**src/rtl/prog_mem_loader.sv**
```systemverilog
// Program RAM for the 4-bit CPU with a framed, checksummed host loader.
// The CPU is held in reset until a complete image passes its checksum.
module prog_mem_loader #(
    parameter int         AW        = 6,
    parameter int         DW        = 8,
    parameter logic [7:0] SYNC_BYTE = 8'hA5,
    parameter int         TIMEOUT   = 1024
) (
    input  logic          clock,
    input  logic          reset,
    input  logic [AW-1:0] fetch_addr,
    output logic [DW-1:0] fetch_data,
    input  logic          in_valid,
    input  logic [7:0]    in_data,
    output logic          in_ready,
    output logic          cpu_run,
    output logic          loaded,
    output logic          load_err
);

    // state  | meaning
    // IDLE   | no image since reset; waiting for a sync byte
    // LOAD   | writing frame bytes into mem[idx], accumulating sum
    // CHECK  | waiting for the checksum byte
    // WAIT   | one-cycle commit gap, host stalled
    // RUN    | image committed, CPU released
    // ERROR  | last frame failed (bad checksum or timeout)

    localparam int             DEPTH    = 1 << AW;
    localparam int             TW       = (TIMEOUT > 2) ? $clog2(TIMEOUT) : 1;
    localparam logic [AW-1:0]  LAST_IDX = {AW{1'b1}};
    localparam logic [TW-1:0]  TMO_LAST = TW'(TIMEOUT - 1);

    typedef enum logic [2:0] {
        S_IDLE,
        S_LOAD,
        S_CHECK,
        S_WAIT,
        S_RUN,
        S_ERROR
    } state_t;

    state_t         state;
    logic [AW-1:0]  idx;
    logic [7:0]     sum;
    logic [TW-1:0]  tmo;
    logic [DW-1:0]  mem [0:DEPTH-1];

    logic           accept;
    logic           is_sync;
    logic           write_en;
    logic           timed_out;
    logic [7:0]     sum_next;

    assign in_ready  = (state != S_WAIT);
    assign accept    = in_valid & in_ready;
    assign is_sync   = (in_data == SYNC_BYTE);
    assign sum_next  = sum + in_data;
    assign timed_out = ~accept & (tmo == TMO_LAST);

    // A reset edge must never commit a byte, even with a live handshake.
    assign write_en  = accept & (state == S_LOAD) & ~reset;

    always_ff @(posedge clock) begin
        if (write_en) begin
            mem[idx] <= DW'(in_data);
        end
    end

    assign fetch_data = mem[fetch_addr];

    always_ff @(posedge clock) begin
        if (reset) begin
            state    <= S_IDLE;
            cpu_run  <= 1'b0;
            loaded   <= 1'b0;
            load_err <= 1'b0;
            idx      <= '0;
            sum      <= '0;
            tmo      <= '0;
        end else begin
            case (state)
                S_IDLE: begin
                    if (accept && is_sync) begin
                        state    <= S_LOAD;
                        idx      <= '0;
                        sum      <= '0;
                        tmo      <= '0;
                        load_err <= 1'b0;
                    end
                end

                S_LOAD: begin
                    if (accept) begin
                        sum <= sum_next;
                        idx <= idx + AW'(1);
                        tmo <= '0;
                        if (idx == LAST_IDX) begin
                            state <= S_CHECK;
                        end
                    end else if (timed_out) begin
                        state    <= S_ERROR;
                        load_err <= 1'b1;
                        loaded   <= 1'b0;
                        cpu_run  <= 1'b0;
                    end else begin
                        tmo <= tmo + TW'(1);
                    end
                end

                S_CHECK: begin
                    if (accept) begin
                        tmo <= '0;
                        if (sum_next == 8'h00) begin
                            state <= S_WAIT;
                        end else begin
                            state    <= S_ERROR;
                            load_err <= 1'b1;
                            loaded   <= 1'b0;
                            cpu_run  <= 1'b0;
                        end
                    end else if (timed_out) begin
                        state    <= S_ERROR;
                        load_err <= 1'b1;
                        loaded   <= 1'b0;
                        cpu_run  <= 1'b0;
                    end else begin
                        tmo <= tmo + TW'(1);
                    end
                end

                S_WAIT: begin
                    state   <= S_RUN;
                    loaded  <= 1'b1;
                    cpu_run <= 1'b1;
                end

                S_RUN: begin
                    if (accept && is_sync) begin
                        state    <= S_LOAD;
                        cpu_run  <= 1'b0;
                        loaded   <= 1'b0;
                        load_err <= 1'b0;
                        idx      <= '0;
                        sum      <= '0;
                        tmo      <= '0;
                    end
                end

                S_ERROR: begin
                    cpu_run  <= 1'b0;
                    loaded   <= 1'b0;
                    if (accept && is_sync) begin
                        state    <= S_LOAD;
                        load_err <= 1'b0;
                        idx      <= '0;
                        sum      <= '0;
                        tmo      <= '0;
                    end else begin
                        load_err <= 1'b1;
                    end
                end

                default: begin
                    state    <= S_IDLE;
                    cpu_run  <= 1'b0;
                    loaded   <= 1'b0;
                    load_err <= 1'b0;
                end
            endcase
        end
    end

endmodule

```
**config.mk**
```make
export PLATFORM = asap7
export DESIGN_NAME = prog_mem_loader
export DESIGN_NICKNAME = d
export VERILOG_FILES = /design/src/rtl/prog_mem_loader.sv
export SDC_FILE = /design/constraint.sdc
export NUM_CORES = 1
export LEC_CHECK = 0
export BUFFER_PORTS_ARGS = -buffer_cell BUFx2_ASAP7_75t_R
export CAP_MARGIN = 20
export CORE_ASPECT_RATIO = 1.1
export CORE_MARGIN = 2
export CORE_UTILIZATION = 50
export CORNER = TC
export DETAILED_ROUTE_END_ITERATION = 16
export PLACE_DENSITY_LB_ADDON = 0.12
export SLEW_MARGIN = 20
export SYNTH_ARGS = -nofsm -noshare
export SYNTH_HDL_FRONTEND = slang
export SYNTH_SLANG_ARGS = --single-unit
```
**constraint.sdc**
```tcl
# times in ps, capacitances in fF
create_clock -name clock -period 445 [get_ports clock]
set_clock_uncertainty 10 [all_clocks]
set_input_delay 44.5 -clock clock [delete_from_list [all_inputs] [get_ports clock]]
set_output_delay 44.5 -clock clock [all_outputs]
set_load 2 [all_outputs]
```
# Word level (Yosys, flattened, before mapping)
# Memories as Yosys holds them, arrays and structs flattened.
# Cells that the tools add are included.
# word_totals
ff_bits	30
input_bits	17
memories	1
ram_bits	512
word_cells	84
output_inout_bits	12
# mem_list
name	depth	word_bits	read_ports	rd_clocked_by_memory_dff	write_ports	line	text
mem	64	8	1	0	1	47	logic [DW-1:0] mem [0:DEPTH-1];
# op_classes
mux	35
n_eq_ne	17
add_sub_neg	3
bitwise_logic	8
reduce_logical	13
# ops
operator	count
2-to-1 mux 10 bit	3
one-hot mux 10 bit (2 select lines)	1
2-to-1 mux 3 bit	6
2-to-1 mux 8 bit	2
one-hot mux 8 bit (2 select lines)	1
2-to-1 mux 1 bit	15
one-hot mux 1 bit (5 select lines)	3
2-to-1 mux 6 bit	2
one-hot mux 3 bit (4 select lines)	1
one-hot mux 6 bit (2 select lines)	1
adder 10 x 1 -> 10 bit (second input constant)	1
== test 10 bit (second input constant)	1
adder 8 bit	1
== test 8 bit (second input constant)	1
logical NOT 8 bit	1
AND reduction 4 bit	2
adder 6 x 1 -> 6 bit (second input constant)	1
== test 3 x 2 -> 1 bit (second input constant)	2
== test 3 bit (second input constant)	2
== test 6 bit (second input constant)	1
!= test 2 bit (second input constant)	3
!= test 3 x 2 -> 1 bit (second input constant)	2
!= test 3 bit (second input constant)	2
AND reduction 3 bit	2
other kinds (10)	19

# Logic depth before layout (Yosys ltp)
# Gate-level depths: netlist (run 1).
# logic_depth
depth_word	7
ltp_mapped	13
mapped_depth_nobuf	12

# Worst setup path before layout (run 1)
# No wires, ideal clock.
# synth_timing
path_kind	in2reg
start	input port in_data[0]
end	register cpu_run
arrival_ps	415.4
stages	13
setup_time_ps	18.5
n_path_buf	2
slack_ps	1.1
t_required_ps	416.5
path_cell_list	BUFx2 BUFx2 AND2x2 FAx1 INVx1 MAJx2 MAJx2 XNOR2x2 XNOR2x2 AND5x1 AND5x2 OA21x2 AO22x2
# synth_via
elab_chain_cells	4
word_cells_on_any_way	7
classes_between	add/sub: 1; eq/ne: 3; reduce/logical: 3
# synth_lines
item	line	text
start, declared	14	input logic [7:0] in_data,
adder 8 bit or == test 8 bit (tied branches)	58, 57	
logical NOT 8 bit or logical AND 1 bit (tied branches)	114, 139	
!= test 3 bit (no source line) or != test 2 bit (tied branches)	n/a	
AND reduction 4 bit (no source line) (*)	n/a	
end signal, assigned	75	cpu_run <= 1'b0;
end signal, assigned	120	cpu_run <= 1'b0;
end signal, assigned	126	cpu_run <= 1'b0;
end, declared	16	output logic cpu_run,
# Every way passes the cells marked *; elsewhere a longest branch is shown, timed or not.
# A chain may end at the register's enable or synchronous reset.

# Worst setup path in the final report (run 1)
# layout_timing
start	input port fetch_addr[1]
end	output port fetch_data[0]
# layout_via
elab_chain_cells	1
# layout_lines
item	line	text
start, declared	11	input logic [AW-1:0] fetch_addr,
memory (64 x 8 bit)	n/a	
end, declared	12	output logic [DW-1:0] fetch_data,
# No other way between the ends.

==> results of run 1 <==
stage by stage:
| step | utilization | setup slack, ps | hold WS, ps | TNS, ps |
|---|---|---|---|---|
| 2_1_floorplan | - | 1.06 | 41.6 | 0 |
| 3_3_place_gp | 0.503 | 23.0 | 49.9 | 0 |
| 3_5_place_dp | 0.503 | 24.6 | 49.4 | 0 |
| 4_1_cts | 0.521 | 4.70 | 0.378 | 0 |
| 5_1_grt | 0.521 | -0.198 | 3.06 | -0.198 |
| 6_report | 0.521 | 7.77 | 6.63 | 0 |
area by class of cell:
class / count / area (sq um) / area share
clock inverter: 5 / 0.437 / 0.00110
clock buffer: 48 / 12.5 / 0.0314
timing repair buffer: 109 / 11.7 / 0.0295
sequential: 542 / 158 / 0.398
tap: 268 / 7.81 / 0.0197
inverter: 297 / 13.0 / 0.0329
multi-input combinational: 2058 / 193 / 0.487
power by group through the flow:
stage	logic, mW	clock network (mW)	registers, mW
global route	0.268	1.15	1.47
floorplan	0.210	0	1.52
global placement	0.254	0	1.52
CTS	0.256	1.11	1.47
detailed placement	0.254	0	1.52
finish	0.256	1.10	1.47
cell usage in the layout (no fill, tap or decap), types with 8 or more instances in the layout:
master	n
BUFx2_ASAP7_75t_R	37
NOR2x1_ASAP7_75t_R	402
OR2x2_ASAP7_75t_R	15
OAI21x1_ASAP7_75t_R	15
OA211x2_ASAP7_75t_R	254
OR3x1_ASAP7_75t_R	149
AO21x1_ASAP7_75t_R	477
XNOR2x2_ASAP7_75t_R	9
BUFx3_ASAP7_75t_R	50
DFFHQNx1_ASAP7_75t_R	542
AOI21x1_ASAP7_75t_R	8
AND2x2_ASAP7_75t_R	59
BUFx6f_ASAP7_75t_R	20
NAND2x1_ASAP7_75t_R	369
OA21x2_ASAP7_75t_R	172
INVx1_ASAP7_75t_R	294
AND3x1_ASAP7_75t_R	90
BUFx16f_ASAP7_75t_R	29
logic make-up (layout without fill, tap and decap cells):
logic type | Yosys count | in the layout | synth area share
and+or+nand+nor | 1101 | 1101 | 0.253
AOI/OAI and AO/OA | 941 | 941 | 0.245
buffers and inverters | 558 | 459 | 0.0842
DFF | 542 | 542 | 0.412
xor gates and xnor gates | 11 | 11 | 0.00460
adders and majority gates | 5 | 5 | 0.00190
path summary, 6_finish.rpt:
| path | from | endpoint | slack (ps) |
|---|---|---|---|
| min | in_data[0] | sum[1]$_SDFFE_PP0P_ | 7 |
| max reg2reg | state[1]$_SDFFE_PP0P_ | mem[15][1]$_DFFE_PP_ | 25 |
| max | fetch_addr[1] | fetch_data[0] | 8 |
| min reg2reg | load_err$_SDFFE_PP0P_ | load_err$_SDFFE_PP0P_ | 50 |
metal layers:
layer | routed length (um) | share of wire | vias up
M1 | - | - | 10191
M2 | 3490 | 0.42 | 14470
M3 | 3960 | 0.48 | 1197
M4 | 616 | 0.075 | 89
M5 | 154 | 0.019 | 0
M6 | 0 | 0 | 0
M7 | 0 | 0 | -
tightest hold or removal path, cell delays in order:
cell                delay [ps]
BUFx2_ASAP7_75t_R           18
AND2x2_ASAP7_75t_R          21
FAx1_ASAP7_75t_R            19
OA21x2_ASAP7_75t_R          25
NOR2x1_ASAP7_75t_R           8
sequential cells by signal (all words and copies together), names as in the netlist:
name / flops
idx: 6
tmo: 10
state: 3
load_err: 1
cpu_run: 1
mem: 512
loaded: 1
sum: 8
timing repair:
item | in CTS | in global routing
hold buffers | 6 | 1
endpoints found under the hold margin | 40 | 1
setup buffers | 0 | 2
setup endpoints to repair | 0 | 2
gates resized for setup | 0 | 1
==> metrics.log, run 1 <==
INFO  metric clk_pin_slew = 16 ps
INFO  metric dp_cells = 3264
INFO  metric worst-setup-path-type = in2out
INFO  metric die_outline_area = 1010 sq um
INFO  metric globalRoute.totalOverflow = 0
INFO  metric cts_root_buf = BUFx8_ASAP7_75t_R
INFO  metric cts_inserted_buffers = 30
INFO  metric hold_viol = 0
INFO  metric synth-async-reset-ratio = 0
INFO  metric timing.critical_path.from_type = input port
INFO  metric placedInstanceArea = 383 sq um
INFO  metric cts_num_sinks = 542
INFO  metric grt_util_m4 = 0.0119
INFO  metric reg2reg_depth = 7
INFO  metric finalNetCount = 3056
INFO  metric first_pass_grt_wire_length = 12500 um
INFO  metric pin_count_of_the_biggest_net_entering_global_routing = 69
INFO  metric drc = 0
INFO  metric ys_top_cells_by_area = DFFHQNx1_ASAP7_75t_R, AO21x1_ASAP7_75t_R, NOR2x1_ASAP7_75t_R
INFO  metric worstHoldPathCells = 5
INFO  metric vias_in_the_first_global_route = 22.9k
INFO  metric critical_path.n_buffers_inverters = 4
INFO  metric finalPower = 2.82 mW
INFO  metric antenna_cells_inserted = 0
INFO  metric power.share.sequential = 0.520
INFO  metric crit_slowest_cell = BUFx6f_ASAP7_75t_R
INFO  metric clkLatencyLatePin = 105 ps
INFO  metric netlist_top_cells_count = DFFHQNx1_ASAP7_75t_R, AO21x1_ASAP7_75t_R, NOR2x1_ASAP7_75t_R, NAND2x1_ASAP7_75t_R, INVx1_ASAP7_75t_R
INFO  metric final.period_utilization = 0.983
INFO  metric rows = 107
INFO  metric rsz0062_at_grt = yes
INFO  metric worst_pin_slew = 233 ps
INFO  metric path_cells = BUFx8 -> BUFx6f -> BUFx3 -> NAND2x1 -> OA211x2 -> OR3x1 -> AND3x1 -> OR3x1 -> AND3x1 -> AO21x1 -> BUFx2
INFO  metric internal-power = 2.17 mW
INFO  metric outcome = finished, final reports clean
INFO  metric yosysMostFrequentCell = DFFHQNx1_ASAP7_75t_R
INFO  metric ctsHtreeMaxLevel = 1
INFO  metric synth.yosys.seq_area_share = 0.412
INFO  metric drt_pre_antenna_iters = 4
INFO  metric synthesis.yosys.warnings = 1
INFO  metric route.vias.total = 25.9k
INFO  metric final_cell_count_no_fill = 3327
INFO  metric ys_seq_elements = 542
INFO  metric power.switching = 0.658 mW
INFO  metric slowest_delay = 39 ps
INFO  metric share_comb_of_total_power = 0.091
INFO  metric drt-vias-per-instance = 7.80
INFO  metric path_max_fanout = 23
INFO  metric tritoncts_clock_tree = done
INFO  metric post-synth-top-area-cell = DFFHQNx1_ASAP7_75t_R
INFO  metric cp.arrival = 383 ps
INFO  metric power.share.switching = 0.233
INFO  metric setup_violations = 0
INFO  metric num-fill-cells = 3918
INFO  metric power_density = 7120 nW/um^2
INFO  metric drv.max_cap_violation_count = 0
INFO  metric timing.critical_path.max_delay_family = buffers and inverters
INFO  metric clock_power_share = 0.389
INFO  metric place.detailed.hpwl = 5220 um
INFO  metric layout_min_cycle_time = 437 ps
INFO  metric clock_path_buffers = 3
INFO  metric synth_area = 384 sq um
INFO  metric core_area = 761 sq um
INFO  metric synth.distinct_cells = 39
INFO  metric synthesis.area_per_instance = 0.122 sq um
INFO  metric slew_headroom = 0.270
INFO  metric grt_util_m2 = 0.238
INFO  metric start_util = 0.504
INFO  metric yosys_most_used_dff = DFFHQNx1_ASAP7_75t_R
INFO  metric crit_cells = 11
INFO  metric peakVddDrop = 4570 uV
INFO  metric width_of_the_die = 30.4 um
INFO  metric design.portCount = 29
INFO  metric post_route_wl = 8220 um
INFO  metric worst-endpoint-required = 391 ps
INFO  metric die_height = 33.1 um
INFO  metric leakage_power_summed_over_all_cells = 372 nW
INFO  metric hold_path.class = in2reg
INFO  metric fin_area = 397 sq um
INFO  metric m3_routing_resource_usage_after_global_routing = 0.196
INFO  metric slew_limit_fails = 0
INFO  metric portBuffers = 28
INFO  metric post-synth-top-area-fraction = 0.412
INFO  metric drive_gt1_frac = 0.226
INFO  metric globalRouteTotalUtil = 0.0950
INFO  metric syn-num-nets = 3176
INFO  metric area.growth.synth_to_final = 3.44%
INFO  metric synth_cells = 3158
INFO  metric grt_busiest_layer = M2
INFO  metric routabilityCongestion = 0.576
INFO  metric max_freq = 2290 MHz
INFO  metric route.detailed.wl_per_inst = 2.47 um
INFO  metric dr.first_iter.drc_count = 698
INFO  metric end_kind = primary output
INFO  metric postRouteAntennaNets = 0
(Power assumes the default switching activity.)
==> inputs of run 2 (changes only) <==
--- a/config.mk
+++ b/config.mk
@@ -7,7 +7,6 @@
 export LEC_CHECK = 0
 export BUFFER_PORTS_ARGS = -buffer_cell BUFx2_ASAP7_75t_R
 export CAP_MARGIN = 20
-export CORE_ASPECT_RATIO = 1.1
 export CORE_MARGIN = 2
 export CORE_UTILIZATION = 50
 export CORNER = TC
==> metrics.log, run 2 (synthesized netlist as in run 1, its figures left out) <==
INFO  metric cts_setup_buffers = 0
INFO  metric timing.reg2reg.setup_slack = 8 ps
INFO  metric mostFrequentLayoutCells = DFFHQNx1_ASAP7_75t_R, AO21x1_ASAP7_75t_R, NOR2x1_ASAP7_75t_R, NAND2x1_ASAP7_75t_R, INVx1_ASAP7_75t_R
INFO  metric dp_slack = 17.7 ps
INFO  metric setup_violations = 0
INFO  metric drt_pre_antenna_iters = 4
INFO  metric core_area = 761 sq um
INFO  metric slew_headroom = 0.140
INFO  metric leakage_power_summed_over_all_cells = 368 nW
INFO  metric pin_count_of_the_biggest_net_entering_global_routing = 69
INFO  metric reg2reg_depth = 6
INFO  metric clkLatencyLatePin = 105 ps
INFO  metric drt-vias-per-instance = 7.80
INFO  metric worst_path_most_repeated_cell = NAND2x1_ASAP7_75t_R
INFO  metric area.growth.synth_to_final = 2.79%
INFO  metric dr_wl_m3 = 3960 um
INFO  metric portBuffers = 28
INFO  metric timing.critical_path.from_type = flip-flop
INFO  metric dr.first_iter.drc_count = 551
INFO  metric m4_routed_length = 568 um
INFO  metric slowest_delay = 84 ps
INFO  metric globalRouteTotalUtil = 0.0936
INFO  metric cts_num_sinks = 542
INFO  metric drive_gt1_frac = 0.224
INFO  metric largestRegisters = mem: 512 flops, tmo: 10 flops, sum: 8 flops
INFO  metric layout_commonest_cell = DFFHQNx1_ASAP7_75t_R
INFO  metric max_freq = 2290 MHz
INFO  metric post_cts_resized = 0
INFO  metric design.portCount = 29
INFO  metric post_route_wl = 8090 um
INFO  metric outcome = finished, final reports clean
INFO  metric hold_path.class = in2reg
INFO  metric power_density = 7120 nW/um^2
INFO  metric cts_inserted_buffers = 30
INFO  metric globalRoute.totalOverflow = 0
INFO  metric reg2reg_to = mem[39][6]$_DFFE_PP_
INFO  metric hold_viol = 0
INFO  metric hold_critical_path_endpoint = mem[61][7]$_DFFE_PP_
INFO  metric worst_hold_slack = 0.416 ps
INFO  metric peakVddDrop = 3890 uV
INFO  metric rsz0062_at_grt = yes
INFO  metric width_of_the_die = 31.7 um
INFO  metric slew_limit_fails = 0
INFO  metric first_pass_grt_wire_length = 12300 um
INFO  metric die_height = 31.7 um
INFO  metric routabilityCongestion = 0.567
INFO  metric min_from = in_data[7]
INFO  metric worst-endpoint-required = 519 ps
INFO  metric setup_ws = 8.04 ps
INFO  metric route.vias.total = 25.8k
INFO  metric path_cells = AND3x1 -> AND2x2 -> AND4x1 -> NAND2x1 -> NAND2x1 -> OA21x2
INFO  metric die_outline_area = 1010 sq um
INFO  metric place.detailed.hpwl = 5000 um
INFO  metric crit_slowest_cell = AND4x1_ASAP7_75t_R
INFO  metric drv.max_cap_violation_count = 0
INFO  metric tritoncts_clock_tree = done
INFO  metric cts_root_buf = BUFx8_ASAP7_75t_R
INFO  metric postRouteAntennaNets = 0
INFO  metric top_register = mem
INFO  metric ctsHtreeMaxLevel = 1
INFO  metric wl_m2 = 3440 um
INFO  metric route.detailed.wl_per_inst = 2.45 um
INFO  metric cp.arrival = 511 ps
INFO  metric vias_in_the_first_global_route = 22.9k
INFO  metric clk_pin_slew = 17 ps
INFO  metric antenna_cells_inserted = 0
INFO  metric worst-setup-path-type = reg2reg
INFO  metric worstHoldPathCells = 3
INFO  metric layout_min_cycle_time = 437 ps
INFO  metric start_util = 0.504
INFO  metric setup_total_negative_slack = 0 ps
INFO  metric rows = 102
INFO  metric path_max_fanout = 16
INFO  metric final.period_utilization = 0.982
INFO  metric drc = 0
INFO  metric end_kind = flip-flop
INFO  metric timing.rr.start = state[1]$_SDFFE_PP0P_
INFO  metric worst_pin_slew = 275 ps
INFO  metric finalNetCount = 3045
INFO  metric clock_path_buffers = 3
INFO  metric largest_reg_flops = 512
==> run 2: cell types whose count changed in the layout (fill, tap and decap cells not counted), sizes merged <==
| cell | before | now |
|---|---|---|
| BUF | 157 | 148 |
| INV | 302 | 303 |
==> run 2: where the power goes <==
group | switching [mW] | internal (mW)
Sequential | 0.00883 | 1.46
Combinational | 0.140 | 0.112
Clock | 0.508 | 0.578
Total | 0.656 | 2.15
==> run 2: final cells by class <==
type / count / area (sq um)
Clock buffer: 50 / 12.3
Clock inverter: 6 / 0.437
Fill cell: 3903 / 367
Inverter: 297 / 13.0
Multi-Input combinational cell: 2058 / 193
Sequential cell: 542 / 158
Tap cell: 256 / 7.46
Timing Repair Buffer: 98 / 9.71
==> run 2: metal layers <==
metal | vias to the layer above | share of wire | GRT usage
M1 | 10172 | - | -
M2 | 14392 | 0.43 | 0.232
M3 | 1145 | 0.49 | 0.196
M4 | 93 | 0.070 | 0.0141
M5 | 0 | 0.015 | 0.00951
M6 | 0 | 0 | 0
M7 | - | 0 | 0
==> run 2: how the worst max path moves through the flow <==
stage,cells after the start,from,slack (ps),to
6_report,6,state[1]$_SDFFE_PP0P_,8,mem[39][6]$_DFFE_PP_
5_1_grt,6,state[1]$_SDFFE_PP0P_,-6,mem[39][3]$_DFFE_PP_
4_1_cts,8,mem[43][3]$_DFFE_PP_,10,fetch_data[3]
3_5_place_dp,10,in_data[0],18,tmo[2]$_SDFFE_PP0P_
3_3_place_gp,10,in_data[0],15,tmo[2]$_SDFFE_PP0P_
2_1_floorplan,13,in_data[0],1,cpu_run$_SDFFE_PP0P_
==> run 2: critical path: cells and delay by family, from the launching register on <==
kind | cells | cell delay (ps)
flip-flops | 1 | 79
AO/OA/AOI/OAI | 1 | 25
AND/OR/NAND/NOR | 5 | 294
==> run 2: metrics by stage <==
| step | total power, mW | area, sq um | std cells | util |
|---|---|---|---|---|
| floorplan | 1.73 | 384 | 3158 | - |
| global placement | 1.77 | 381 | 3246 | 0.501 |
| detailed placement | 1.77 | 381 | 3246 | 0.501 |
| CTS | 2.82 | 394 | 3307 | 0.518 |
| global route | 2.87 | 394 | 3307 | 0.518 |
| finish | 2.81 | 394 | 3307 | 0.518 |
==> run 2: timing repair <==
item,4_1_cts,5_1_grt
hold endpoints to repair,35,0
hold buffers,5,0
setup endpoints to repair,0,10
==> inputs of run 3 (changes only) <==
--- a/config.mk
+++ b/config.mk
@@ -8,7 +8,7 @@
 export BUFFER_PORTS_ARGS = -buffer_cell BUFx2_ASAP7_75t_R
 export CAP_MARGIN = 20
 export CORE_MARGIN = 2
-export CORE_UTILIZATION = 50
+export CORE_UTILIZATION = 55
 export CORNER = TC
 export DETAILED_ROUTE_END_ITERATION = 16
 export PLACE_DENSITY_LB_ADDON = 0.12
==> metrics.log, run 3 (synthesized netlist as in run 1, its figures left out) <==
INFO  metric outcome = finished, final reports clean
INFO  metric route.detailed.wl_per_inst = 2.42 um
INFO  metric internal-power = 2.22 mW
INFO  metric wl_m2 = 3330 um
INFO  metric setup_total_negative_slack = 0 ps
INFO  metric worst_hold_slack = 3.02 ps
INFO  metric worst_pin_slew = 241 ps
INFO  metric cts_root_buf = BUFx8_ASAP7_75t_R
INFO  metric rsz0062_at_grt = yes
INFO  metric clock_path_buffers = 3
INFO  metric globalRouteTotalUtil = 0.0995
INFO  metric globalRoute.totalOverflow = 0
INFO  metric route.vias.total = 25.6k
INFO  metric design.portCount = 29
INFO  metric final_cell_count_no_fill = 3297
INFO  metric final.period_utilization = 0.994
INFO  metric max_freq = 2260 MHz
INFO  metric drt-vias-per-instance = 7.78
INFO  metric slew_headroom = 0.246
INFO  metric hold_viol = 0
INFO  metric power_density = 7310 nW/um^2
INFO  metric share_comb_of_total_power = 0.087
INFO  metric worst-endpoint-required = 391 ps
INFO  metric drc = 0
INFO  metric slew_limit_fails = 0
INFO  metric power.share.sequential = 0.506
INFO  metric drv.max_cap_violation_count = 0
INFO  metric largest_reg_flops = 512
INFO  metric critPathLaunch = fetch_addr[0]
INFO  metric setup_violations = 0
INFO  metric fin_area = 397 sq um
INFO  metric peakVddDrop = 4890 uV
INFO  metric layout_min_cycle_time = 443 ps
INFO  metric start_util = 0.556
INFO  metric layout_commonest_cell = DFFHQNx1_ASAP7_75t_R
INFO  metric timing.rr.start = state[1]$_SDFFE_PP0P_
INFO  metric die_height = 30.4 um
INFO  metric mostFrequentLayoutCells = DFFHQNx1_ASAP7_75t_R, AO21x1_ASAP7_75t_R, NOR2x1_ASAP7_75t_R, NAND2x1_ASAP7_75t_R, INVx1_ASAP7_75t_R
INFO  metric dp_cells = 3230
INFO  metric hold_path.class = in2reg
INFO  metric largestRegisters = mem: 512 flops, tmo: 10 flops, sum: 8 flops
INFO  metric antenna_cells_inserted = 0
INFO  metric cts_inserted_buffers = 30
INFO  metric drt_pre_antenna_iters = 4
INFO  metric timing.critical_path.from_type = input port
INFO  metric reg2reg_to = mem[39][7]$_DFFE_PP_
INFO  metric post_route_wl = 7980 um
INFO  metric finalPower = 2.90 mW
INFO  metric routabilityCongestion = 0.567
INFO  metric path_max_fanout = 103
INFO  metric tritoncts_clock_tree = done
INFO  metric final_util = 0.575
INFO  metric reg2reg_depth = 6
INFO  metric ctsHtreeMaxLevel = 1
INFO  metric dr_wl_m3 = 3920 um
INFO  metric clk_pin_slew = 20 ps
INFO  metric first_pass_grt_wire_length = 12200 um
INFO  metric power.switching = 0.676 mW
INFO  metric timing.reg2reg.setup_slack = 12 ps
INFO  metric pin_count_of_the_biggest_net_entering_global_routing = 104
INFO  metric core_area = 690 sq um
INFO  metric rows = 97
INFO  metric m4_routed_length = 636 um
INFO  metric critPathCapture = fetch_data[6]
INFO  metric place.detailed.hpwl = 4960 um
INFO  metric width_of_the_die = 30.4 um
INFO  metric top_register = mem
INFO  metric die_outline_area = 925 sq um
INFO  metric postRouteAntennaNets = 0
INFO  metric setup_ws = 2.48 ps
INFO  metric vias_in_the_first_global_route = 22.7k
INFO  metric placedInstanceArea = 381 sq um
INFO  metric dp_slack = 17.3 ps
INFO  metric clkLatencyLatePin = 103 ps
INFO  metric dr.first_iter.drc_count = 696
INFO  metric leakage_power_summed_over_all_cells = 373 nW
INFO  metric worst-setup-path-type = in2out
INFO  metric cp.arrival = 388 ps
INFO  metric area.growth.synth_to_final = 3.45%
INFO  metric end_kind = primary output
INFO  metric cts_num_sinks = 542
INFO  metric clock_power_share = 0.407
INFO  metric drive_gt1_frac = 0.224
INFO  metric min_from = in_data[4]
INFO  metric portBuffers = 28
INFO  metric power.share.switching = 0.233
INFO  metric finalNetCount = 3049
[run 3: changes by cell type in the layout (fill, tap and decap cells not counted), sizes merged]
cell and delta:
CKINVDC +2, BUF +1
[run 3: critical path, cell delays in order]
cell	delay, ps
BUFx2_ASAP7_75t_R	22
BUFx24_ASAP7_75t_R	32
BUFx12f_ASAP7_75t_R	46
OA211x2_ASAP7_75t_R	39
OR3x1_ASAP7_75t_R	33
AND3x1_ASAP7_75t_R	19
AO21x1_ASAP7_75t_R	25
OA21x2_ASAP7_75t_R	28
AO21x1_ASAP7_75t_R	25
BUFx2_ASAP7_75t_R	24
[run 3: final cells by class]
class | count | area, sq um
clock buffers | 47 | 13.5
clock inverters | 8 | 1.25
fillers | 3591 | 293
inverters | 297 | 13.0
multi-input cells | 2058 | 193
flip-flops and latches | 542 | 158
well taps | 243 | 7.09
repair buffers | 102 | 10.7
[run 3: worst min path at each step]
stage	slack (ps)	cells after the start	endpoint
2_1_floorplan	42	2	state[0]$_SDFFE_PP0P_
3_3_place_gp	48	1	load_err$_SDFFE_PP0P_
3_5_place_dp	51	1	load_err$_SDFFE_PP0P_
4_1_cts	0.7	4	mem[62][4]$_DFFE_PP_
5_1_grt	1	4	mem[60][4]$_DFFE_PP_
6_report	3	4	mem[60][4]$_DFFE_PP_
[run 3: power groups by stage]
stage	clock network, mW	registers (mW)	logic (mW)
floorplan	0	1.52	0.210
global placement	0	1.52	0.249
detailed placement	0	1.52	0.250
CTS	1.19	1.47	0.251
global route	1.23	1.46	0.264
finish	1.18	1.47	0.253
[run 3: timing repair]
| item | CTS | global route |
|---|---|---|
| endpoints found under the setup margin | 0 | 18 |
| setup buffers | 0 | 5 |
| hold buffers | 6 | 0 |
| hold endpoints to repair | 26 | 0 |
| resized for setup | 0 | 3 |
[run 3: layer usage]
layer | GRT usage | share of wire | up-vias
M5 | 0.0104 | 0.013 | 0
M7 | 0 | 0 | -
M1 | - | - | 10179
M3 | 0.206 | 0.49 | 1216
M2 | 0.253 | 0.42 | 14160
M4 | 0.0124 | 0.080 | 93
M6 | 0 | 0 | 0
